The PDK used here is ASAP7 with modified .lib files: the timing, capacitance and power values were changed, while the .lef, .gds and wire RC files are unchanged. All results below are for the modified .lib, and differ from what the original PDK gives.

$ cat src/rtl/alu_seq.sv
// Sequential ALU: single-cycle logic/arithmetic ops and an iterative shift-add
// multiplier, with a valid/ready handshake on both the operand and result sides.
module alu_seq #(
   parameter int WIDTH = 32
) (
   input  logic             clk,
   input  logic             reset,
   input  logic             in_valid,
   output logic             in_ready,
   input  logic [WIDTH-1:0] a,
   input  logic [WIDTH-1:0] b,
   input  logic [3:0]       s,
   input  logic             cin,
   output logic             out_valid,
   input  logic             out_ready,
   output logic [WIDTH-1:0] f,
   output logic [3:0]       flags
);

   localparam int SW = $clog2(WIDTH);
   localparam int CW = SW + 1;

   localparam logic [3:0] OP_ADD   = 4'b0000;
   localparam logic [3:0] OP_SUB   = 4'b0001;
   localparam logic [3:0] OP_PASSB = 4'b0010;
   localparam logic [3:0] OP_PASSA = 4'b0011;
   localparam logic [3:0] OP_AND   = 4'b0100;
   localparam logic [3:0] OP_OR    = 4'b0101;
   localparam logic [3:0] OP_NOT   = 4'b0110;
   localparam logic [3:0] OP_XOR   = 4'b0111;
   localparam logic [3:0] OP_SLL   = 4'b1000;
   localparam logic [3:0] OP_SRA   = 4'b1001;
   localparam logic [3:0] OP_MUL   = 4'b1010;

   typedef enum logic [1:0] {
      IDLE,
      BUSY,
      DONE
   } state_t;

   state_t            state, state_nxt;
   logic              accept;
   logic              is_mul;
   logic              mul_last;
   logic [CW-1:0]     cnt;

   logic [WIDTH-1:0]  b_eff;
   logic [WIDTH:0]    sum;
   logic [SW-1:0]     shamt;
   logic [WIDTH-1:0]  alu_f;
   logic              alu_c;
   logic              alu_v;

   logic [WIDTH-1:0]  mcand;
   logic [WIDTH-1:0]  prod_hi;
   logic [WIDTH-1:0]  prod_lo;
   logic [WIDTH:0]    mul_add;

   assign in_ready  = (state == IDLE);
   assign out_valid = (state == DONE);
   assign accept    = in_valid && in_ready;
   assign is_mul    = (s == OP_MUL);
   // After WIDTH iterations the counter sits at WIDTH for one final cycle
   // in which the product is copied into f/flags.
   assign mul_last  = (cnt == CW'(WIDTH));

   // ---------------- single-cycle ALU, evaluated on the live inputs at accept
   assign b_eff = (s == OP_SUB) ? ~b : b;
   assign sum   = {1'b0, a} + {1'b0, b_eff} + {{WIDTH{1'b0}}, cin};
   assign shamt = b[SW-1:0];

   // NOTE: every output of a combinational block gets a default first, so no
   // path through the case can leave a value unassigned and infer a latch.
   always_comb begin
      alu_f = sum[WIDTH-1:0];
      alu_c = 1'b0;
      alu_v = 1'b0;
      case (s)
         OP_PASSB: alu_f = b;
         OP_PASSA: alu_f = a;
         OP_AND:   alu_f = a & b;
         OP_OR:    alu_f = a | b;
         OP_NOT:   alu_f = ~a;
         OP_XOR:   alu_f = a ^ b;
         OP_SLL:   alu_f = a << shamt;
         OP_SRA:   alu_f = $signed(a) >>> shamt;
         OP_MUL:   alu_f = '0;
         default: begin
            // ADD, SUB and the reserved opcodes share the adder
            alu_f = sum[WIDTH-1:0];
            alu_c = sum[WIDTH];
            alu_v = (a[WIDTH-1] == b_eff[WIDTH-1]) && (sum[WIDTH-1] != a[WIDTH-1]);
         end
      endcase
   end

   // ---------------- shift-add multiplier step: {hi,lo} holds partial product / multiplier
   assign mul_add = {1'b0, prod_hi} + (prod_lo[0] ? {1'b0, mcand} : {(WIDTH+1){1'b0}});

   // ---------------- control FSM
   always_comb begin
      state_nxt = state;
      case (state)
         IDLE: if (in_valid) state_nxt = is_mul ? BUSY : DONE;
         BUSY: if (mul_last) state_nxt = DONE;
         DONE: if (out_ready) state_nxt = IDLE;
         default: state_nxt = IDLE;
      endcase
   end

   // NOTE: sequential state uses non-blocking assignments so every register
   // samples the pre-edge values, independent of statement order.
   always_ff @(posedge clk) begin
      if (reset) begin
         state <= IDLE;
         cnt   <= '0;
         f     <= '0;
         flags <= '0;
      end else begin
         state <= state_nxt;
         if (accept) begin
            cnt <= '0;
            if (!is_mul) begin
               f     <= alu_f;
               flags <= {alu_f[WIDTH-1], (alu_f == '0), alu_c, alu_v};
            end
         end else if (state == BUSY) begin
            if (!mul_last) begin
               cnt <= cnt + 1'b1;
            end else begin
               f     <= prod_lo;
               flags <= {prod_lo[WIDTH-1], (prod_lo == '0), (prod_hi != '0), 1'b0};
            end
         end
      end
   end

   // NOTE: multiplier datapath registers carry no reset; they are always loaded
   // at accept before being read, and reset aborts through the FSM alone.
   always_ff @(posedge clk) begin
      if (accept) begin
         mcand   <= a;
         prod_hi <= '0;
         prod_lo <= b;
      end else if (state == BUSY && !mul_last) begin
         {prod_hi, prod_lo} <= {mul_add, prod_lo[WIDTH-1:1]};
      end
   end

endmodule
$ cat config.mk
export PLATFORM = asap7
export DESIGN_NAME = alu_seq
export DESIGN_NICKNAME = d
export VERILOG_FILES = /design/src/rtl/alu_seq.sv
export SDC_FILE = /design/constraint.sdc
export NUM_CORES = 1
export LEC_CHECK = 0
export ABC_AREA = 1
export BC_NLDM_LIB_FILES = /design/modified/asap7sc7p5t_AO_RVT_FF_nldm_211120.lib /design/modified/asap7sc7p5t_INVBUF_RVT_FF_nldm_220122.lib /design/modified/asap7sc7p5t_OA_RVT_FF_nldm_211120.lib /design/modified/asap7sc7p5t_SIMPLE_RVT_FF_nldm_211120.lib /design/modified/asap7sc7p5t_SEQ_RVT_FF_nldm_220123.lib
export BUFFER_PORTS_ARGS = -buffer_cell BUFx2_ASAP7_75t_R
export CAP_MARGIN = 10
export CORE_UTILIZATION = 40
export CORNER = BC
export DETAILED_ROUTE_END_ITERATION = 7
export REMOVE_ABC_BUFFERS = 1
export SYNTH_ARGS = -nofsm -noshare
export SYNTH_HDL_FRONTEND = slang
export SYNTH_SLANG_ARGS = --single-unit
$ cat constraint.sdc
# times in ps, capacitances in fF
create_clock -name clk -period 523 [get_ports clk]
set_clock_uncertainty 15 [all_clocks]
set_input_delay 104.6 -clock clk [delete_from_list [all_inputs] [get_ports clk]]
set_output_delay 104.6 -clock clk [all_outputs]
set_load 2 [all_outputs]
$ cat asap7_excerpts/config.mk
# Excerpt of asap7/config.mk
# A value set with ?= is a default, which the design's own settings replace.
export DONT_USE_CELLS          = *x1p*_ASAP7* *xp*_ASAP7*
export DONT_USE_CELLS          += SDF* ICG*
export IO_PLACER_H             ?= M4
export IO_PLACER_V             ?= M5
export MIN_ROUTING_LAYER       ?= M2
export MIN_CLK_ROUTING_LAYER   ?= M4
export MAX_ROUTING_LAYER       ?= M7
$ cat asap7_excerpts/tech.lef
# Excerpt of asap7/lef/asap7_tech_1x_201209.lef
LAYER M1
  TYPE ROUTING ;
  DIRECTION VERTICAL ;
  PITCH 0.036 ;
  WIDTH 0.018 ;
END M1
LAYER M2
  TYPE ROUTING ;
  DIRECTION HORIZONTAL ;
  WIDTH 0.018 ;
  PITCH 0.045 0.036 ;
END M2
LAYER M3
  TYPE ROUTING ;
  DIRECTION VERTICAL ;
  PITCH 0.036 ;
  WIDTH 0.018 ;
END M3
LAYER M4
  TYPE ROUTING ;
  DIRECTION HORIZONTAL ;
  PITCH 0.048 ;
  WIDTH 0.024 ;
END M4
LAYER M5
  TYPE ROUTING ;
  DIRECTION VERTICAL ;
  PITCH 0.048 ;
  WIDTH 0.024 ;
END M5
LAYER M6
  TYPE ROUTING ;
  DIRECTION HORIZONTAL ;
  PITCH 0.064 ;
  WIDTH 0.032 ;
END M6
LAYER M7
  TYPE ROUTING ;
  DIRECTION VERTICAL ;
  PITCH 0.064 ;
  WIDTH 0.032 ;
  TYPE ROUTING ;
  DIRECTION VERTICAL ;
END M7
# Excerpt of asap7/lef/asap7sc7p5t_28_R_1x_220121a.lef
SITE asap7sc7p5t
  CLASS CORE ;
  SIZE 0.054 BY 0.270 ;
END asap7sc7p5t
$ cat asap7_excerpts/setRC.tcl
# Excerpt of asap7/setRC.tcl
# Resistance in kohm and capacitance in fF, per um of wire. Final timing uses extracted values instead.
set_layer_rc -layer M2 -resistance 4.62311E-02 -capacitance 1.84542E-01
set_layer_rc -layer M3 -resistance 3.63251E-02 -capacitance 1.53955E-01
set_layer_rc -layer M4 -resistance 2.03083E-02 -capacitance 1.89434E-01
set_layer_rc -layer M5 -resistance 1.93005E-02 -capacitance 1.71593E-01
set_layer_rc -layer M6 -resistance 1.18619E-02 -capacitance 1.76146E-01
set_layer_rc -layer M7 -resistance 1.25311E-02 -capacitance 1.47030E-01
set_wire_rc -signal -resistance 3.23151E-02 -capacitance 1.73323E-01
set_wire_rc -clock -resistance 5.13971E-02 -capacitance 1.44549E-01
$ cat asap7_excerpts/modified/cells.lib
/* Modified .lib (not the original ASAP7 values) */
/* An excerpt, not the whole library; the values are the modified ones that the flow read. It holds,
   for a selection of cell families, the type with the most instances after synthesis of the first
   run. Some cells of the worst setup path after layout of the first run are included. Delay tables
   are given for some arcs of that path, cut to the rows and columns near its slews and loads. Of an
   arc's conditions, only those that set its delay on the path are kept. The other tables are
   samples, cut to their first index points. All files have the units and conditions of the first.
   Other cells, attributes and tables are omitted. */
/* /design/modified/asap7sc7p5t_AO_RVT_FF_nldm_211120.lib (modified) */
library (asap7sc7p5t_AO_RVT_FF_nldm_211120) {
  delay_model : table_lookup;
  capacitive_load_unit (1,ff);
  leakage_power_unit : "1pW";
  time_unit : "1ps";
  voltage_unit : "1V";
  input_threshold_pct_fall : 50;
  input_threshold_pct_rise : 50;
  nom_voltage : 0.77;
  output_threshold_pct_fall : 50;
  output_threshold_pct_rise : 50;
  slew_lower_threshold_pct_fall : 10;
  slew_lower_threshold_pct_rise : 10;
  slew_upper_threshold_pct_fall : 90;
  slew_upper_threshold_pct_rise : 90;
  lu_table_template (delay_template_7x7_x1) {
    variable_1 : input_net_transition;
    variable_2 : total_output_net_capacitance;
  }
  cell (AO21x1_ASAP7_75t_R) {
    area : 0.08748;
    leakage_power () {
      value : 112.361;
    }
    pin (Y) {
      direction : output;
      function : "(A1 * A2) + (B)";
      max_capacitance : 46.08;
    }
    pin (A1) {
      direction : input;
      capacitance : 0.465006;
    }
    pin (A2) {
      direction : input;
      capacitance : 0.47563;
    }
    pin (B) {
      direction : input;
      capacitance : 0.475847;
    }
  }
  cell (AOI21x1_ASAP7_75t_R) {
    area : 0.11664;
    pin (Y) {
      direction : output;
      function : "(!A1 * !B) + (!A2 * !B)";
      max_capacitance : 23.04;
      timing () {
        related_pin : "A2";
        timing_sense : negative_unate;
        timing_type : combinational;
        cell_rise (delay_template_7x7_x1) {
          index_1 ("5, 10");
          index_2 ("0.36, 0.72");
          values ( \
            "7.08237, 8.10627", \
            "8.30914, 9.38974" \
          );
        }
      }
    }
    pin (A1) {
      direction : input;
      capacitance : 0.929842;
    }
    pin (A2) {
      direction : input;
      capacitance : 0.817327;
    }
    pin (B) {
      direction : input;
      capacitance : 0.931215;
    }
  }
}
/* /design/modified/asap7sc7p5t_INVBUF_RVT_FF_nldm_220122.lib (modified) */
library (asap7sc7p5t_INVBUF_RVT_FF_nldm_211120) {
  lu_table_template (delay_template_7x7_x1) {
    variable_1 : input_net_transition;
    variable_2 : total_output_net_capacitance;
  }
  cell (BUFx2_ASAP7_75t_R) {
    area : 0.0729;
    leakage_power () {
      value : 213.098;
    }
    pin (Y) {
      direction : output;
      function : "A";
      max_capacitance : 92.16;
      timing () {
        related_pin : "A";
        timing_sense : positive_unate;
        timing_type : combinational;
        cell_rise (delay_template_7x7_x1) {
          index_1 ("5, 10, 20");
          index_2 ("11.52, 23.04");
          values ( \
            "18.0946, 28.3154", \
            "19.1245, 29.3425", \
            "20.9381, 31.1633" \
          );
        }
      }
    }
    pin (A) {
      direction : input;
      capacitance : 0.54819;
    }
  }
  cell (INVx1_ASAP7_75t_R) {
    area : 0.04374;
    leakage_power () {
      value : 53.8167;
    }
    pin (Y) {
      direction : output;
      function : "!A";
      max_capacitance : 46.08;
      timing () {
        related_pin : "A";
        timing_sense : negative_unate;
        timing_type : combinational;
        cell_fall (delay_template_7x7_x1) {
          index_1 ("10, 20, 40");
          index_2 ("5.76, 11.52");
          values ( \
            "10.9645, 19.066", \
            "12.962, 21.0056", \
            "16.6224, 24.9532" \
          );
        }
      }
    }
    pin (A) {
      direction : input;
      capacitance : 0.635856;
    }
  }
}
/* /design/modified/asap7sc7p5t_OA_RVT_FF_nldm_211120.lib (modified) */
library (asap7sc7p5t_OA_RVT_FF_nldm_211120) {
  lu_table_template (delay_template_7x7_x1) {
    variable_1 : input_net_transition;
    variable_2 : total_output_net_capacitance;
  }
  power_lut_template (power_template_7x7_x1) {
    variable_1 : input_transition_time;
    variable_2 : total_output_net_capacitance;
  }
  cell (OAI21x1_ASAP7_75t_R) {
    area : 0.11664;
    leakage_power () {
      value : 178.57;
    }
    pin (Y) {
      direction : output;
      function : "(!A1 * !A2) + (!B)";
      max_capacitance : 46.08;
      timing () {
        related_pin : "B";
        timing_sense : negative_unate;
        timing_type : combinational;
        when : "(!A1 * A2)";
        cell_fall (delay_template_7x7_x1) {
          index_1 ("5, 10, 20, 40");
          index_2 ("0.72, 1.44, 2.88");
          values ( \
            "5.83768, 7.23262, 9.91099", \
            "7.08354, 8.5242, 11.1909", \
            "8.79965, 10.6824, 13.8624", \
            "11.0157, 13.4737, 17.615" \
          );
        }
      }
      internal_power () {
        related_pin : "B";
        when : "(!A1 * A2)";
        rise_power (power_template_7x7_x1) {
          index_1 ("5, 10, 20");
          index_2 ("0.72, 1.44");
          values ( \
            "0.632147, 0.64437", \
            "0.617502, 0.624878", \
            "0.617677, 0.623275" \
          );
        }
      }
    }
    pin (A1) {
      direction : input;
      capacitance : 0.830271;
    }
    pin (A2) {
      direction : input;
      capacitance : 0.722876;
    }
    pin (B) {
      direction : input;
      capacitance : 0.923856;
    }
  }
}
/* /design/modified/asap7sc7p5t_SIMPLE_RVT_FF_nldm_211120.lib (modified) */
library (asap7sc7p5t_SIMPLE_RVT_FF_nldm_250407) {
  lu_table_template (delay_template_7x7) {
    variable_1 : input_net_transition;
    variable_2 : total_output_net_capacitance;
  }
  power_lut_template (power_template_7x7) {
    variable_1 : input_transition_time;
    variable_2 : total_output_net_capacitance;
  }
  cell (AND3x1_ASAP7_75t_R) {
    area : 0.08748;
    cell_leakage_power : 134.123;
    leakage_power () {
      value : 134.123;
    }
    pin (Y) {
      direction : output;
      function : "(A * B * C)";
      max_capacitance : 46.08;
      timing () {
        related_pin : "A";
        timing_sense : positive_unate;
        timing_type : combinational;
        cell_rise (delay_template_7x7) {
          index_1 ("5, 10, 20");
          index_2 ("0.72, 1.44, 2.88");
          values ( \
            "16.8361, 19.5724, 24.2448", \
            "18.1783, 20.8994, 25.5646", \
            "20.8389, 23.5743, 28.2541" \
          );
        }
      }
    }
    pin (A) {
      direction : input;
      capacitance : 0.522658;
    }
    pin (B) {
      direction : input;
      capacitance : 0.489958;
    }
    pin (C) {
      direction : input;
      capacitance : 0.516334;
    }
  }
  cell (MAJx2_ASAP7_75t_R) {
    area : 0.13122;
    cell_leakage_power : 219.756;
    leakage_power () {
      value : 219.756;
    }
    pin (Y) {
      direction : output;
      function : "(A * B) + (A * C) + (B * C)";
      max_capacitance : 92.16;
      timing () {
        related_pin : "A";
        timing_sense : positive_unate;
        timing_type : combinational;
        cell_rise (delay_template_7x7) {
          index_1 ("5, 10, 20");
          index_2 ("1.44, 2.88, 5.76");
          values ( \
            "9.54511, 11.0219, 13.5482", \
            "10.3747, 11.8492, 14.3693", \
            "12.0157, 13.4858, 16.0001" \
          );
        }
      }
    }
    pin (A) {
      direction : input;
      capacitance : 0.607282;
    }
    pin (B) {
      direction : input;
      capacitance : 1.15064;
    }
    pin (C) {
      direction : input;
      capacitance : 0.990895;
    }
  }
  cell (NAND2x1_ASAP7_75t_R) {
    area : 0.08748;
    cell_leakage_power : 137.283;
    leakage_power () {
      value : 137.283;
    }
    pin (Y) {
      direction : output;
      function : "(!A) + (!B)";
      max_capacitance : 46.08;
      timing () {
        related_pin : "A";
        timing_sense : negative_unate;
        timing_type : combinational;
        cell_rise (delay_template_7x7) {
          index_1 ("40, 80, 160");
          index_2 ("1.44, 2.88, 5.76, 11.52");
          values ( \
            "14.6795, 18.6598, 25.1175, 36.552", \
            "20.0004, 25.2428, 33.6872, 47.088", \
            "27.9655, 34.8673, 45.9199, 63.646" \
          );
        }
      }
      internal_power () {
        related_pin : "B";
        rise_power (power_template_7x7) {
          index_1 ("5, 10, 20");
          index_2 ("0.72, 1.44");
          values ( \
            "0.256402, 0.28033", \
            "0.233854, 0.254614", \
            "0.225882, 0.238302" \
          );
        }
      }
    }
    pin (A) {
      direction : input;
      capacitance : 0.830815;
    }
    pin (B) {
      direction : input;
      capacitance : 0.832023;
    }
  }
  cell (NOR2x1_ASAP7_75t_R) {
    area : 0.08748;
    cell_leakage_power : 94.9569;
    leakage_power () {
      value : 94.9569;
    }
    pin (Y) {
      direction : output;
      function : "(!A * !B)";
      max_capacitance : 46.08;
      timing () {
        related_pin : "A";
        timing_sense : negative_unate;
        timing_type : combinational;
        cell_rise (delay_template_7x7) {
          index_1 ("5, 10, 20");
          index_2 ("0.72, 1.44");
          values ( \
            "5.83477, 7.45926", \
            "6.88282, 8.55916", \
            "8.23304, 10.2317" \
          );
        }
      }
    }
    pin (A) {
      direction : input;
      capacitance : 1.05676;
    }
    pin (B) {
      direction : input;
      capacitance : 1.07106;
    }
  }
  cell (OR2x2_ASAP7_75t_R) {
    area : 0.08748;
    cell_leakage_power : 263.794;
    leakage_power () {
      value : 263.794;
    }
    pin (Y) {
      direction : output;
      function : "(A) + (B)";
      max_capacitance : 92.16;
      timing () {
        related_pin : "A";
        timing_sense : positive_unate;
        timing_type : combinational;
        cell_rise (delay_template_7x7) {
          index_1 ("5, 10, 20");
          index_2 ("1.44, 2.88, 5.76");
          values ( \
            "8.71306, 10.1498, 12.6826", \
            "9.66508, 11.0981, 13.6356", \
            "11.4594, 12.8924, 15.4231" \
          );
        }
      }
    }
    pin (A) {
      direction : input;
      capacitance : 0.539672;
    }
    pin (B) {
      direction : input;
      capacitance : 0.537719;
    }
  }
  cell (XOR2x2_ASAP7_75t_R) {
    area : 0.16038;
    cell_leakage_power : 274.433;
    leakage_power () {
      value : 274.433;
    }
    pin (Y) {
      direction : output;
      function : "(A * !B) + (!A * B)";
      max_capacitance : 92.16;
      timing () {
        related_pin : "A";
        timing_sense : non_unate;
        timing_type : combinational;
        cell_rise (delay_template_7x7) {
          index_1 ("5, 10, 20");
          index_2 ("1.44, 2.88, 5.76");
          values ( \
            "15.2561, 16.9635, 19.87", \
            "16.2252, 17.9353, 20.8413", \
            "17.9106, 19.6221, 22.5299" \
          );
        }
      }
    }
    pin (A) {
      direction : input;
      capacitance : 0.955993;
    }
    pin (B) {
      direction : input;
      capacitance : 1.03847;
    }
  }
}
/* /design/modified/asap7sc7p5t_SEQ_RVT_FF_nldm_220123.lib (modified) */
library (asap7sc7p5t_SEQ_RVT_FF_nldm_220123) {
  lu_table_template (delay_template_7x7) {
    variable_1 : input_net_transition;
    variable_2 : total_output_net_capacitance;
  }
  power_lut_template (passive_power_template_7x1) {
    variable_1 : input_transition_time;
  }
  cell (DFFHQNx1_ASAP7_75t_R) {
    area : 0.2916;
    leakage_power () {
      value : 366.196;
    }
    pin (QN) {
      direction : output;
      function : "IQN";
      max_capacitance : 46.08;
      timing () {
        related_pin : "CLK";
        timing_sense : non_unate;
        timing_type : rising_edge;
        cell_rise (delay_template_7x7) {
          index_1 ("5, 10, 20");
          index_2 ("0.72, 1.44");
          values ( \
            "33.4174, 36.7153", \
            "34.9745, 38.2331", \
            "37.5128, 40.8128" \
          );
        }
      }
    }
    pin (CLK) {
      direction : input;
      capacitance : 0.381067;
      internal_power () {
        when : "(!D * !QN)";
        fall_power (passive_power_template_7x1) {
          index_1 ("5, 10");
          values ( \
            "0.927021, 0.919538" \
          );
        }
      }
    }
    pin (D) {
      direction : input;
      capacitance : 0.453585;
    }
    ff (IQN,IQNN) {
      clocked_on : "CLK";
      next_state : "!D";
    }
  }
}
Results with the modified .lib:
======== The excerpt's cells in the synthesized netlist of the first run ========
instances and area
  cell type         number  total area (sq um)
  INVx1             492     21.520
  NAND2x1           482     42.165
  AO21x1            258     22.570
  OAI21x1           203     23.678
  NOR2x1            181     15.834
  BUFx2             151     11.008
  DFFHQNx1          139     40.532
  XOR2x2            67      10.745
  AND3x1            56      4.899
  AOI21x1           53      6.182
  OR2x2             51      4.461
  MAJx2             22      2.887
  other types (30)  565     76.997
  total             2720    283.479

======== Slew, load and delay along the final worst setup path of the first run ========
Loads are pin plus wire capacitance. Wire resistance can move a delay away from a plain table lookup.
launch
  path kind ............................... input to register
  input arrival ........................... 104.6 ps
arcs
  cell type  timing arc  edges       input wire delay (ps)  slew at the input (ps)  fanout  load capacitance (fF)  cell delay (ps)  output arrival (ps)
  BUFx2      A->Y        rise->rise  0.1                    0.3                     12      12.38                  16.8             121.5
  NOR2x2     A->Y        rise->fall  1.8                    28.9                    17      23.15                  32.1             155.3
  NAND2x1    A->Y        fall->rise  1.2                    59.2                    4       5.30                   27.8             184.3
  NOR2x1     B->Y        rise->fall  0.8                    35.5                    14      14.04                  37.6             222.7
  NAND2x1    B->Y        fall->rise  4.3                    70.1                    4       3.83                   24.2             251.2
  INVx1      A->Y        rise->fall  0.3                    30.2                    11      9.74                   20.0             271.5
  AO21x1     B->Y        fall->fall  1.1                    33.7                    1       0.82                   22.1             294.8
  INVx1      A->Y        fall->rise  0.1                    8.7                     1       0.90                   4.1              298.9
  NAND2x1    A->Y        rise->fall  0.1                    5.0                     1       0.74                   4.3              303.3
  INVx1      A->Y        fall->rise  0.1                    5.4                     1       1.90                   5.0              308.3
  OAI21x1    B->Y        rise->fall  0.4                    8.4                     1       0.86                   7.0              315.7
  AOI211x1   C->Y        fall->rise  0.1                    11.4                    1       2.15                   16.9             332.7
  OAI21x1    B->Y        rise->fall  0.5                    33.8                    2       2.34                   14.9             348.1
  NOR2x1     B->Y        fall->rise  0.3                    18.7                    1       0.93                   8.2              356.6
  NAND2x1    B->Y        rise->fall  0.1                    10.4                    1       1.19                   5.6              362.2
  NOR2x1     A->Y        fall->rise  0.1                    6.9                     1       1.19                   7.3              369.6
  NAND3x1    A->Y        rise->fall  0.1                    9.1                     1       1.03                   5.3              374.9
  AOI21x1    A2->Y       fall->rise  0.1                    7.7                     1       0.64                   8.6              383.6
at the end point
  data arrival time ....................... 383.7 ps
  data required time ...................... 533.5 ps
  path slack .............................. 149.8 ps

Results with the modified .lib:
==> results.txt, run 1 <==
----------------------------------------------------
[Drt]
  Wire length on M2 ... 2930 um
  1st-pass router iterations ... 4
  Drt total wl ... a little under 8000 um
  DR vias/cell ... 7.63
  M4 Wirelength ... 938 um
  Detailed Route Iter0 Violations ... 401
  Routed wirelength normalized by instance count ... 2.67 um
  # DRC ... 0
  Post-route ant nets ... 0
  Total via count in the routed design ... 22592
  Routed M3 length ... around 3800 um

[Floorplan]
  # IOs ... 111
  Initial core utilization ... just over 40%
  Die height ... roughly 29 um
  Core Area ... 703 um2
  Number of rows in the core area ... 98
  Die area ... 819 um2
  Die outline width ... 28.6 um

[Final layout]
  Net total in the final layout ... around 2800
  Leading cell type in the layout, fill and taps excluded ... INVx1_ASAP7_75t_R
  Proportion of layout cells with a drive suffix above 1 ... between 10% and 20%
  Highest-count cells in the layout ignoring fill and taps ... INVx1_ASAP7_75t_R (492), NAND2x1_ASAP7_75t_R (482), AO21x1_ASAP7_75t_R (258)
  Number of inserted diodes ... 0
  Area growth, synth to finish ... 3.98%

[Yosys]
  Library cells used by synthesis ... 42
  Sequential fraction of the synthesis area ... approximately 14%
  Most used DFF post-synth ... DFFHQNx1_ASAP7_75t_R
  FF+latch count, synth ... 139
  Number of warning messages in the yosys log ... 1
  Mean instance size in the synthesized netlist ... 0.104 um2
  Cell area after synthesis ... 283 um2
  Fraction of synthesis flops using an asynchronous set or reset pin ... 0%
  Gate Count Post-Synth ... 2720

[Critical path]
  Type of the worst setup path ... input pin to register
  Delay of the slowest cell on the worst path ... 38 ps
  Required time reported for the critical path endpoint ... 533 ps
  Worst path arrival time ... ~380 ps
  Cell with the largest stage delay on the worst path ... NOR2x1_ASAP7_75t_R
  Worst Setup Start Kind ... input pin
  Critical Path, Cell by Cell ... BUFx2, NOR2x2, NAND2x1, NOR2x1, NAND2x1, INVx1, AO21x1, INVx1, NAND2x1, INVx1, OAI21x1, AOI211x1, OAI21x1, NOR2x1, NAND2x1, NOR2x1, NAND3x1, AOI21x1
  Critical Path End Type ... register
  Maximum fanout along the worst path ... 17
  Dominant cell type by count on the critical path ... NAND2x1_ASAP7_75t_R

[CTS]
  Maximum number of buffers from clock root to sink ... 2
  TritonCTS clock tree ... built
  Maximum level of the CTS H-tree ... 4
  Clock latency at the later pin of the worst-skew pair ... ~41 ps
  Hold buffer count at cts ... 0
  CTS clock-pin slew for the worst setup and hold paths ... 8 ps
  Clock root buffer ... BUFx8_ASAP7_75t_R
  Number of CTS-inserted buffers ... 17
  Count of cells resized by post-cts repair ... 0
  Post-CTS Repair Setup Buffers ... 0
  Sinks on the clock net ... 139

[Global route]
  Grt total ovfl ... 0
  Vias in the first global route ... between 20000 and 25000
  Wire length of the first global-routing pass ... 11600 um
  Pin count of the biggest net entering global routing ... 109
  Overall routing resource usage ... 11.4%

[Pwr]
  Maximum vdd drop ... 3790 uV
  Leakage power ... 373 nW
  Fraction of power consumed by the clock network ... 27.0%
  Relative contribution of combinational cells to total power ... 40.4%
  Net switching power ... approximately 0.00064 W
  Net Sw Frac ... 33.0%
  Power Density ... 6550 nW/um2
  Portion of total power attributed to sequential cells ... 32.6%
  Int Pwr ... 0.00129 W

[STA]
  Headroom to the max-slew limit ... 44.3%
  Worst-case hold slack ... 18.8 ps
  Fin. Hold Viols ... 0
  Time the final worst path needs with I/O delays and setup ... 373 ps
  Setup violation total in the final timing report ... 0
  Final critical-path share of the clock period ... 71.4%
  Worst-margin pin slew ... between 150 and 200 ps
  RSZ-0062 raised after global routing ... no
  Highest clock rate ... 2680 MHz
  Setup slack of the critical path after layout ... 150 ps
  Total negative setup slack ... 0 ps
  Number of pins with negative max-slew slack in the final report ... 0

[Placement]
  Post-detail-place hpwl ... 6560 um
  Total of buffers placed on input and output ports ... between 100 and 150
  Gp weighted congestion ... 0.651
  Post-placement setup slack ... 119 ps

[Run]
  Reported max-cap violation count ... 0

[Worst hold path]
  Hold Crit Class ... register to register

[Run status]
  Status ... finished clean

----------------------------------------------------
## metrics by stage
step	power (W)	util, %	cells	instance area [um2]
floorplan	0.00127	-	2558	271
global placement	0.00141	41.0	2930	288
detailed placement	0.00141	41.0	2930	288
CTS	0.00193	41.9	2961	295
global route	0.00198	41.9	2961	295
finish	0.00193	41.9	2961	295
## registers in the layout, indices dropped and copies added, names as in the netlist
| register | count |
|---|---|
| f | 32 |
| state | 2 |
| cnt | 6 |
| prod_hi | 32 |
| mcand | 32 |
| prod_lo | 32 |
| flags | 3 |
## worst paths after layout
path / end / depth (start not counted) / start / slack [ps]
worst min-delay path: prod_lo[11] / 1 / prod_lo[11] / 19
worst max register to register: prod_hi[27] / 14 / prod_lo[0] / 163
worst max-delay path: flags[2] / 18 / s[1] / 150
worst min register to register: prod_lo[11] / 1 / prod_lo[11] / 19
## cells by family after synthesis
| logic type | count (synthesis) | synth area share [%] |
|---|---|---|
| xor gates and xnor gates | 107 | 6.15 |
| adders and majority gates | 25 | 1.23 |
| DFF | 139 | 14.3 |
| and+or+nand+nor | 1103 | 39.7 |
| buffers and inverters | 660 | 12.1 |
| AOI/OAI and AO/OA | 686 | 26.5 |
## cell type report
cell class	count	area, um2
tap	246	7.17
fill	3727	408
sequential	139	40.5
clock buffer	20	5.89
multi-input combinational	1921	209
timing repair buffer	126	9.71
clock inverter	11	0.875
inverter	498	21.9
## worst max-delay path: cells and delay by family
| kind | cells | cell delay, ps |
|---|---|---|
| AOI/OAI and AO/OA | 5 | 70 |
| buffers and inverters | 4 | 46 |
| and+or+nand+nor | 9 | 152 |
## cells in the mapped netlist (7+ instances only)
cell / instances / area share [%]
AND2x2_ASAP7_75t_R: 43 / 1.3
AND3x1_ASAP7_75t_R: 56 / 1.7
AND4x1_ASAP7_75t_R: 17 / 0.61
AO21x1_ASAP7_75t_R: 258 / 8.0
AO32x1_ASAP7_75t_R: 27 / 1.1
AOI211x1_ASAP7_75t_R: 22 / 1.4
AOI21x1_ASAP7_75t_R: 53 / 2.2
AOI221x1_ASAP7_75t_R: 11 / 0.79
BUFx2_ASAP7_75t_R: 151 / 3.9
DFFHQNx1_ASAP7_75t_R: 139 / 14
INVx1_ASAP7_75t_R: 492 / 7.6
MAJx2_ASAP7_75t_R: 22 / 1.0
NAND2x1_ASAP7_75t_R: 482 / 15
NAND2x2_ASAP7_75t_R: 20 / 1.0
NAND3x1_ASAP7_75t_R: 179 / 10
NOR2x1_ASAP7_75t_R: 181 / 5.6
NOR2x2_ASAP7_75t_R: 7 / 0.36
OA211x2_ASAP7_75t_R: 14 / 0.58
OA21x2_ASAP7_75t_R: 55 / 2.0
OA22x2_ASAP7_75t_R: 16 / 0.82
OAI21x1_ASAP7_75t_R: 203 / 8.4
OAI22x1_ASAP7_75t_R: 13 / 0.67
OR2x2_ASAP7_75t_R: 51 / 1.6
OR3x1_ASAP7_75t_R: 33 / 1.0
OR4x1_ASAP7_75t_R: 15 / 0.54
XNOR2x2_ASAP7_75t_R: 21 / 1.2
XOR2x1_ASAP7_75t_R: 13 / 0.80
XOR2x2_ASAP7_75t_R: 67 / 3.8
## per-layer routing
metal	share of wire (%)	global-route usage, %	up-vias
M3	48	23.0	1393
M4	12	2.68	129
M2	37	27.1	12388
M7	0	0	-
M6	0	0	0
M5	2.8	2.38	0
M1	-	-	8682
## power groups by stage
stage | Combinational [W] | Sequential [W] | Clock, W
after floorplan | 0.000639 | 0.000630 | 0
after detailed placement | 0.000774 | 0.000637 | 0
after global routing | 0.000815 | 0.000631 | 0.000539
after global placement | 0.000770 | 0.000637 | 0
final | 0.000779 | 0.000629 | 0.000522
after CTS | 0.000776 | 0.000630 | 0.000525
Power figures use the tool's default switching activity.
==> inputs of run 2 (changes only) <==
Clock period 523 ps to 314 ps, I/O delays scaled along.
Results with the modified .lib:
==> run 2 against run 1 <==
Against the previous run:
- final cell count increased by 2.0%
- critical path depth shrank 1
- utilization increased by 0.93 points
- routed wire length increased by 0.39%
- non-clock buffer count grew 58
- count of clock-buffer cells in the layout rose by 2
- sequential share of layout area down 0.30 points
- global-route usage barely moved
- hold slack worse by 0.26 ps
- cell area grew 2.2%
- die area unchanged
- total power increased by 72%
- largest power group unchanged
==> results.txt, run 2 (synthesized netlist as in run 1, its figures left out) <==
----------------------------------------------------
[Drt]
  Total via count in the routed design ... approximately 23000
  Wire length on M2 ... 3030 um
  # DRC ... 0
  Routed M3 length ... 3900 um
  Routed wirelength normalized by instance count ... 2.63 um
  DR vias/cell ... 7.59
  M4 Wirelength ... 771 um
  1st-pass router iterations ... 4
  Post-route ant nets ... 0
  Drt total wl ... between 7000 and 8000 um
  Detailed Route Iter0 Violations ... 388

[Final layout]
  Leading cell type in the layout, fill and taps excluded ... INVx1_ASAP7_75t_R
  Net total in the final layout ... 2837
  Proportion of layout cells with a drive suffix above 1 ... 19.4%
  Area of all placed cells without fillers ... 301 um2
  Area growth, synth to finish ... 6.29%
  Final Non-Filler Cells ... 3019
  Highest-count cells in the layout ignoring fill and taps ... INVx1_ASAP7_75t_R (492), NAND2x1_ASAP7_75t_R (482), AO21x1_ASAP7_75t_R (258)
  FF+latch area ... approximately 41 um2
  Fill cells ... 3761
  Number of inserted diodes ... 0
  Area of combinational cells with multiple inputs ... around 210 um2

[Critical path]
  R2R Setup Slk ... 37 ps
  Worst Setup Start Kind ... input pin
  Worst R2R Path Depth ... 13
  Worst path arrival time ... ~300 ps
  Maximum fanout along the worst path ... 57
  Critical Path End Type ... register
  Required time reported for the critical path endpoint ... 329 ps
  Type of the worst setup path ... input pin to register
  End of the worst register-to-register path ... prod_hi[27]
  Origin of the critical flop-to-flop path ... prod_lo[0]

[CTS]
  Clock latency at the later pin of the worst-skew pair ... 40 ps
  TritonCTS clock tree ... built
  Number of CTS-inserted buffers ... 17
  Maximum number of buffers from clock root to sink ... 2
  CTS clock-pin slew for the worst setup and hold paths ... between 5 and 6 ps
  Hold buffer count at cts ... 0
  Sinks on the clock net ... 139
  Clock root buffer ... BUFx8_ASAP7_75t_R
  Count of cells resized by post-cts repair ... 0
  Post-CTS Repair Setup Buffers ... 0
  Maximum level of the CTS H-tree ... 4

[Worst hold path]
  Instance count along the most critical hold path ... 1
  Hold Crit Class ... register to register
  Worst hold start ... prod_lo[19]
  Endpoint of the worst hold path ... prod_lo[19]

[STA]
  Worst-margin pin slew ... 237 ps
  Worst-case hold slack ... 18.6 ps
  Setup slack of the critical path after layout ... 29.7 ps
  Setup violation total in the final timing report ... 0
  Time the final worst path needs with I/O delays and setup ... around 280 ps
  Highest clock rate ... 3520 MHz
  Headroom to the max-slew limit ... 25.9%
  Total negative setup slack ... 0 ps
  Number of pins with negative max-slew slack in the final report ... 0
  Final critical-path share of the clock period ... 90.5%
  Fin. Hold Viols ... 0
  RSZ-0062 raised after global routing ... no

[Floorplan]
  Die height ... 28.6 um
  Number of rows in the core area ... 98
  Die outline width ... 28.6 um
  Die area ... between 800 and 900 um2
  Initial core utilization ... 40.3%
  Core Area ... approximately 700 um2
  # IOs ... 111

[Global route]
  Global routing M3 resource utilization ... 23.5%
  Layer with the highest usage after global routing ... M2
  Wire length of the first global-routing pass ... 11700 um
  Overall routing resource usage ... 11.4%
  Vias in the first global route ... roughly 20000
  Pin count of the biggest net entering global routing ... 108
  Global routing M4 resource utilization ... 1.88%
  GR Layer Usage M2 ... approximately 27%
  Grt total ovfl ... 0

[Pwr]
  Power Density ... approximately 11000 nW/um2
  Maximum vdd drop ... 6020 uV
  Leakage power ... between 300 and 400 nW

[Placement]
  Gp weighted congestion ... 0.641
  Cell area after placement ... 294 um2
  Post-detail-place hpwl ... 6700 um
  Total of buffers placed on input and output ports ... 110
  Post-placement setup slack ... about 9.9 ps
  Number of cells after detailed placement ... 2988

[Run]
  Reported max-cap violation count ... 0

[Run status]
  Status ... finished clean

----------------------------------------------------
run 2: cell count changes in the layout (fill, tap and decap cells not counted), moves of 2 or more:
cell and change:
BUFx3_ASAP7_75t_R +45, BUFx24_ASAP7_75t_R +3, INVx3_ASAP7_75t_R +3, BUFx6f_ASAP7_75t_R +13, BUFx12_ASAP7_75t_R -2, INVx4_ASAP7_75t_R -3
run 2: stage by stage:
stage                     power [W]  utilization (%)
after floorplan             0.00211                -
after global routing        0.00341             42.9
after global placement      0.00237             41.8
after detailed placement    0.00238             41.8
after CTS                   0.00333             42.9
final                       0.00333             42.9
run 2: how the worst max path moves through the flow:
stage	slack, ps	depth (start not counted)	startpoint	endpoint
3_3_place_gp	10	22	s[2]	flags[2]
6_report	30	17	b[3]	flags[2]
5_1_grt	26	13	prod_lo[0]	prod_hi[27]
2_1_floorplan	-217	9	in_valid	f[0]
4_1_cts	41	13	prod_lo[0]	prod_hi[27]
3_5_place_dp	10	20	s[2]	flags[2]
run 2: cell type report:
type / count / area share [%]
clock inverter: 9 / 0.223
sequential: 139 / 13.5
tap: 246 / 2.38
timing repair buffer: 184 / 5.16
clock buffer: 22 / 2.26
multi-input combinational: 1921 / 69.3
inverter: 498 / 7.26
run 2: metal layers:
layer	up-vias	share of wire [%]
M1	8800	-
M2	12608	38
M3	1360	49
M4	143	9.7
M5	0	3.1
M6	0	0
M7	-	0
run 2: critical path, cell delays in order:
cell,delay [ps]
BUFx2_ASAP7_75t_R,14
INVx1_ASAP7_75t_R,14
BUFx6f_ASAP7_75t_R,13
NAND3x1_ASAP7_75t_R,36
NAND3x1_ASAP7_75t_R,12
NAND3x1_ASAP7_75t_R,13
NOR2x1_ASAP7_75t_R,12
NAND3x1_ASAP7_75t_R,9
NOR2x1_ASAP7_75t_R,7
NAND2x1_ASAP7_75t_R,8
NOR2x1_ASAP7_75t_R,8
NAND2x1_ASAP7_75t_R,7
NOR2x1_ASAP7_75t_R,6
NAND2x1_ASAP7_75t_R,6
NOR2x1_ASAP7_75t_R,7
NAND3x1_ASAP7_75t_R,7
AOI21x1_ASAP7_75t_R,7
run 2: power by group:
part | total, W | internal, W | switching [W]
registers | 0.00104 | 0.000996 | 0.0000473
logic | 0.00133 | 0.000596 | 0.000735
clock network | 0.000953 | 0.000669 | 0.000284
total | 0.00333 | 0.00226 | 0.00107
==> inputs of run 3 (changes only) <==
Settings changed: ABC_AREA 1 to default.
Results with the modified .lib:
==> run 3 against run 2 <==
Against the previous run:
- the flow now finishes with violations (negative setup slack)
- cell area is 23% higher
- clock power is 6% higher
- global-route usage is 2.2 points higher
- synthesized area is 7.5% higher
- non-clock buffer count is 604 higher
- register-to-register slack worse by 58 ps
- combinational power is 39% higher
- count of clock-buffer cells in the layout is 2 higher
- first-iteration DRC count is 96% higher
- utilization is 6.4 points higher
- final cell count is 15% higher
- sequential power hardly changed
- critical endpoint unchanged
==> results.txt, run 3 <==
----------------------------------------------------
[Final layout]
  Fill cells ... 3911
  Leading cell type in the layout, fill and taps excluded ... BUFx3_ASAP7_75t_R
  Area growth, synth to finish ... 21.5%
  Number of inserted diodes ... 0
  Net total in the final layout ... between 3000 and 4000
  Highest-count cells in the layout ignoring fill and taps ... BUFx3_ASAP7_75t_R (621), OA211x2_ASAP7_75t_R (283), AO21x1_ASAP7_75t_R (277)
  Proportion of layout cells with a drive suffix above 1 ... 55.9%

[Critical path]
  Critical Path, Cell by Cell ... BUFx12f, NOR2x2, AND3x4, XNOR2x2, FAx1, OR2x2, AO32x1, OA211x2, AOI22x1, BUFx6f, AO211x2, AO21x2, AO211x2, OA211x2, AND5x1, AND5x1, AND5x1, AO21x2
  Delay of the slowest cell on the worst path ... about 30 ps
  Worst path arrival time ... 385 ps
  Worst Setup Start Kind ... input pin
  Cell with the largest stage delay on the worst path ... AND5x1_ASAP7_75t_R
  Dominant cell type by count on the critical path ... AND5x1_ASAP7_75t_R
  Maximum fanout along the worst path ... 5
  Critical Path End Type ... register
  Required time reported for the critical path endpoint ... 324 ps
  Type of the worst setup path ... input pin to register

[Yosys]
  Sequential fraction of the synthesis area ... 13.3%
  Mean instance size in the synthesized netlist ... approximately 0.11 um2
  Number of warning messages in the yosys log ... 1
  Largest cells by area after synthesis ... DFFHQNx1_ASAP7_75t_R (13%), OA211x2_ASAP7_75t_R (11%), AO21x1_ASAP7_75t_R (8.0%)
  Dominant cell by count in the synthesized netlist ... BUFx2_ASAP7_75t_R
  Fraction of synthesis flops using an asynchronous set or reset pin ... 0%
  Cell area after synthesis ... 305 um2
  Largest area contributor in the netlist ... DFFHQNx1_ASAP7_75t_R
  FF+latch count, synth ... around 140
  Library cells used by synthesis ... 47
  Most used standard cells in the synthesized netlist ... BUFx2_ASAP7_75t_R (292), OA211x2_ASAP7_75t_R (283), AO21x1_ASAP7_75t_R (279)
  Synth top area share ... 13.3%
  Gate Count Post-Synth ... between 2000 and 3000
  Most used DFF post-synth ... DFFHQNx1_ASAP7_75t_R

[Floorplan]
  Initial core utilization ... 40.6%
  Die height ... ~30 um
  Die outline width ... about 30 um
  Number of rows in the core area ... 101
  Core Area ... ~750 um2
  # IOs ... 111
  Die area ... 876 um2

[STA]
  Time the final worst path needs with I/O delays and setup ... 375 ps
  Setup violation total in the final timing report ... 20
  Worst-margin pin slew ... around 270 ps
  Headroom to the max-slew limit ... 14.9%
  RSZ-0062 raised after global routing ... yes
  Highest clock rate ... 2670 MHz
  Setup slack of the critical path after layout ... -60.9 ps
  Worst-case hold slack ... 17.5 ps
  Number of pins with negative max-slew slack in the final report ... 0
  Fin. Hold Viols ... 0
  Total negative setup slack ... -575 ps
  Final critical-path share of the clock period ... 119%

[CTS]
  Sinks on the clock net ... 139
  Maximum level of the CTS H-tree ... 4
  Hold buffer count at cts ... 0
  Clock root buffer ... BUFx8_ASAP7_75t_R
  Maximum number of buffers from clock root to sink ... 2
  TritonCTS clock tree ... built
  CTS clock-pin slew for the worst setup and hold paths ... 6 ps
  Number of CTS-inserted buffers ... 17
  Clock latency at the later pin of the worst-skew pair ... 39 ps

[Pwr]
  Net Sw Frac ... ~28%
  Power Density ... 10600 nW/um2
  Leakage power ... 543 nW
  Maximum vdd drop ... 5640 uV
  Fraction of power consumed by the clock network ... 25.8%
  Portion of total power attributed to sequential cells ... 27.0%
  Int Pwr ... 0.00280 W
  Relative contribution of combinational cells to total power ... a little under half
  Net switching power ... 0.00111 W

[Global route]
  Vias in the first global route ... 25772
  Grt total ovfl ... 0
  Pin count of the biggest net entering global routing ... 116
  Wire length of the first global-routing pass ... 14800 um
  Overall routing resource usage ... between 10 and 15%

[Placement]
  Gp weighted congestion ... 0.690
  Total of buffers placed on input and output ports ... 110
  Post-placement setup slack ... -116 ps
  Post-detail-place hpwl ... 8400 um

[Drt]
  DR vias/cell ... between 8 and 9
  Post-route ant nets ... 0
  Drt total wl ... ~10000 um
  # DRC ... 0
  Routed wirelength normalized by instance count ... around 3.0 um
  Detailed Route Iter0 Violations ... between 700 and 800
  1st-pass router iterations ... 4
  Total via count in the routed design ... 29765

[Run status]
  Status ... complete, but fails checks
  Failing checks ... negative setup slack

[Worst hold path]
  Hold Crit Class ... input pin to register

[Run]
  Reported max-cap violation count ... 0

----------------------------------------------------
## run 3: through the flow
step	util (%)	std cells	cell area (um2)	power, W
floorplan	-	2401	282	0.00220
global placement	47.3	3400	356	0.00283
detailed placement	47.3	3400	356	0.00284
CTS	48.9	3457	367	0.00387
global route	49.3	3474	370	0.00399
finish	49.3	3474	370	0.00391
## run 3: power by group through the flow
stage          Clock (W)  Sequential [W]  Combinational [W]
2_1_floorplan          0         0.00108            0.00112
3_3_place_gp           0         0.00107            0.00176
3_5_place_dp           0         0.00107            0.00177
4_1_cts          0.00102         0.00106            0.00180
5_1_grt          0.00104         0.00106            0.00190
6_report         0.00101         0.00106            0.00185
## run 3: timing repair
| item | in CTS | in global routing |
|---|---|---|
| endpoints found under the setup margin | 21 | 26 |
| setup buffers | 25 | 20 |
| gates cloned | 1 | 2 |
| resized for setup | 29 | 33 |
| pin swaps | 64 | 41 |
## run 3: layout make-up
type                    instances  area [um2]  area share (%)
multi-input cells            2099         235            63.6
repair buffers                788        71.7            19.4
flip-flops and latches        139        40.5            11.0
well taps                     253        7.38            1.99
clock buffers                  24        7.28            1.97
inverters                     163        7.16            1.93
clock inverters                 8       0.729           0.197
## run 3: cell families (layout without fill, tap and decap cells)
group,count (synthesis),count (layout),synth area share [%]
buf+inv,466,983,9.73
compound gates,1003,1003,39.6
simple gates,897,897,27.2
xor+xnor,165,165,8.68
flops,139,139,13.3
fa+ha+maj,34,34,1.54
## run 3: layer usage
layer	track usage [%]	vias to the layer above	wire (um)	part of all wire (%)
M1	-	10855	-	-
M2	31.2	16351	3590	35
M3	28.3	2333	5100	50
M4	4.06	224	1360	13
M5	2.34	2	252	2.4
M6	0	0	0	0
M7	0	-	0	0
## run 3: critical path, delay by kind of cell
kind                       cells  cell delay (ps)
AOI/OAI and AO/OA              8              153
and+or+nand+nor                6              124
buffers and inverters          2               17
xor gates and xnor gates       1               14
adders and majority gates      1               10
## run 3: path summary, 6_finish.rpt
path,startpoint,end,slack (ps),cells after the start
hold reg to reg,f[8],f[8],24,1
setup / recovery,s[3],flags[2],-61,18
hold / removal,out_ready,state[1],18,3
setup reg to reg,cnt[1],flags[2],-22,11
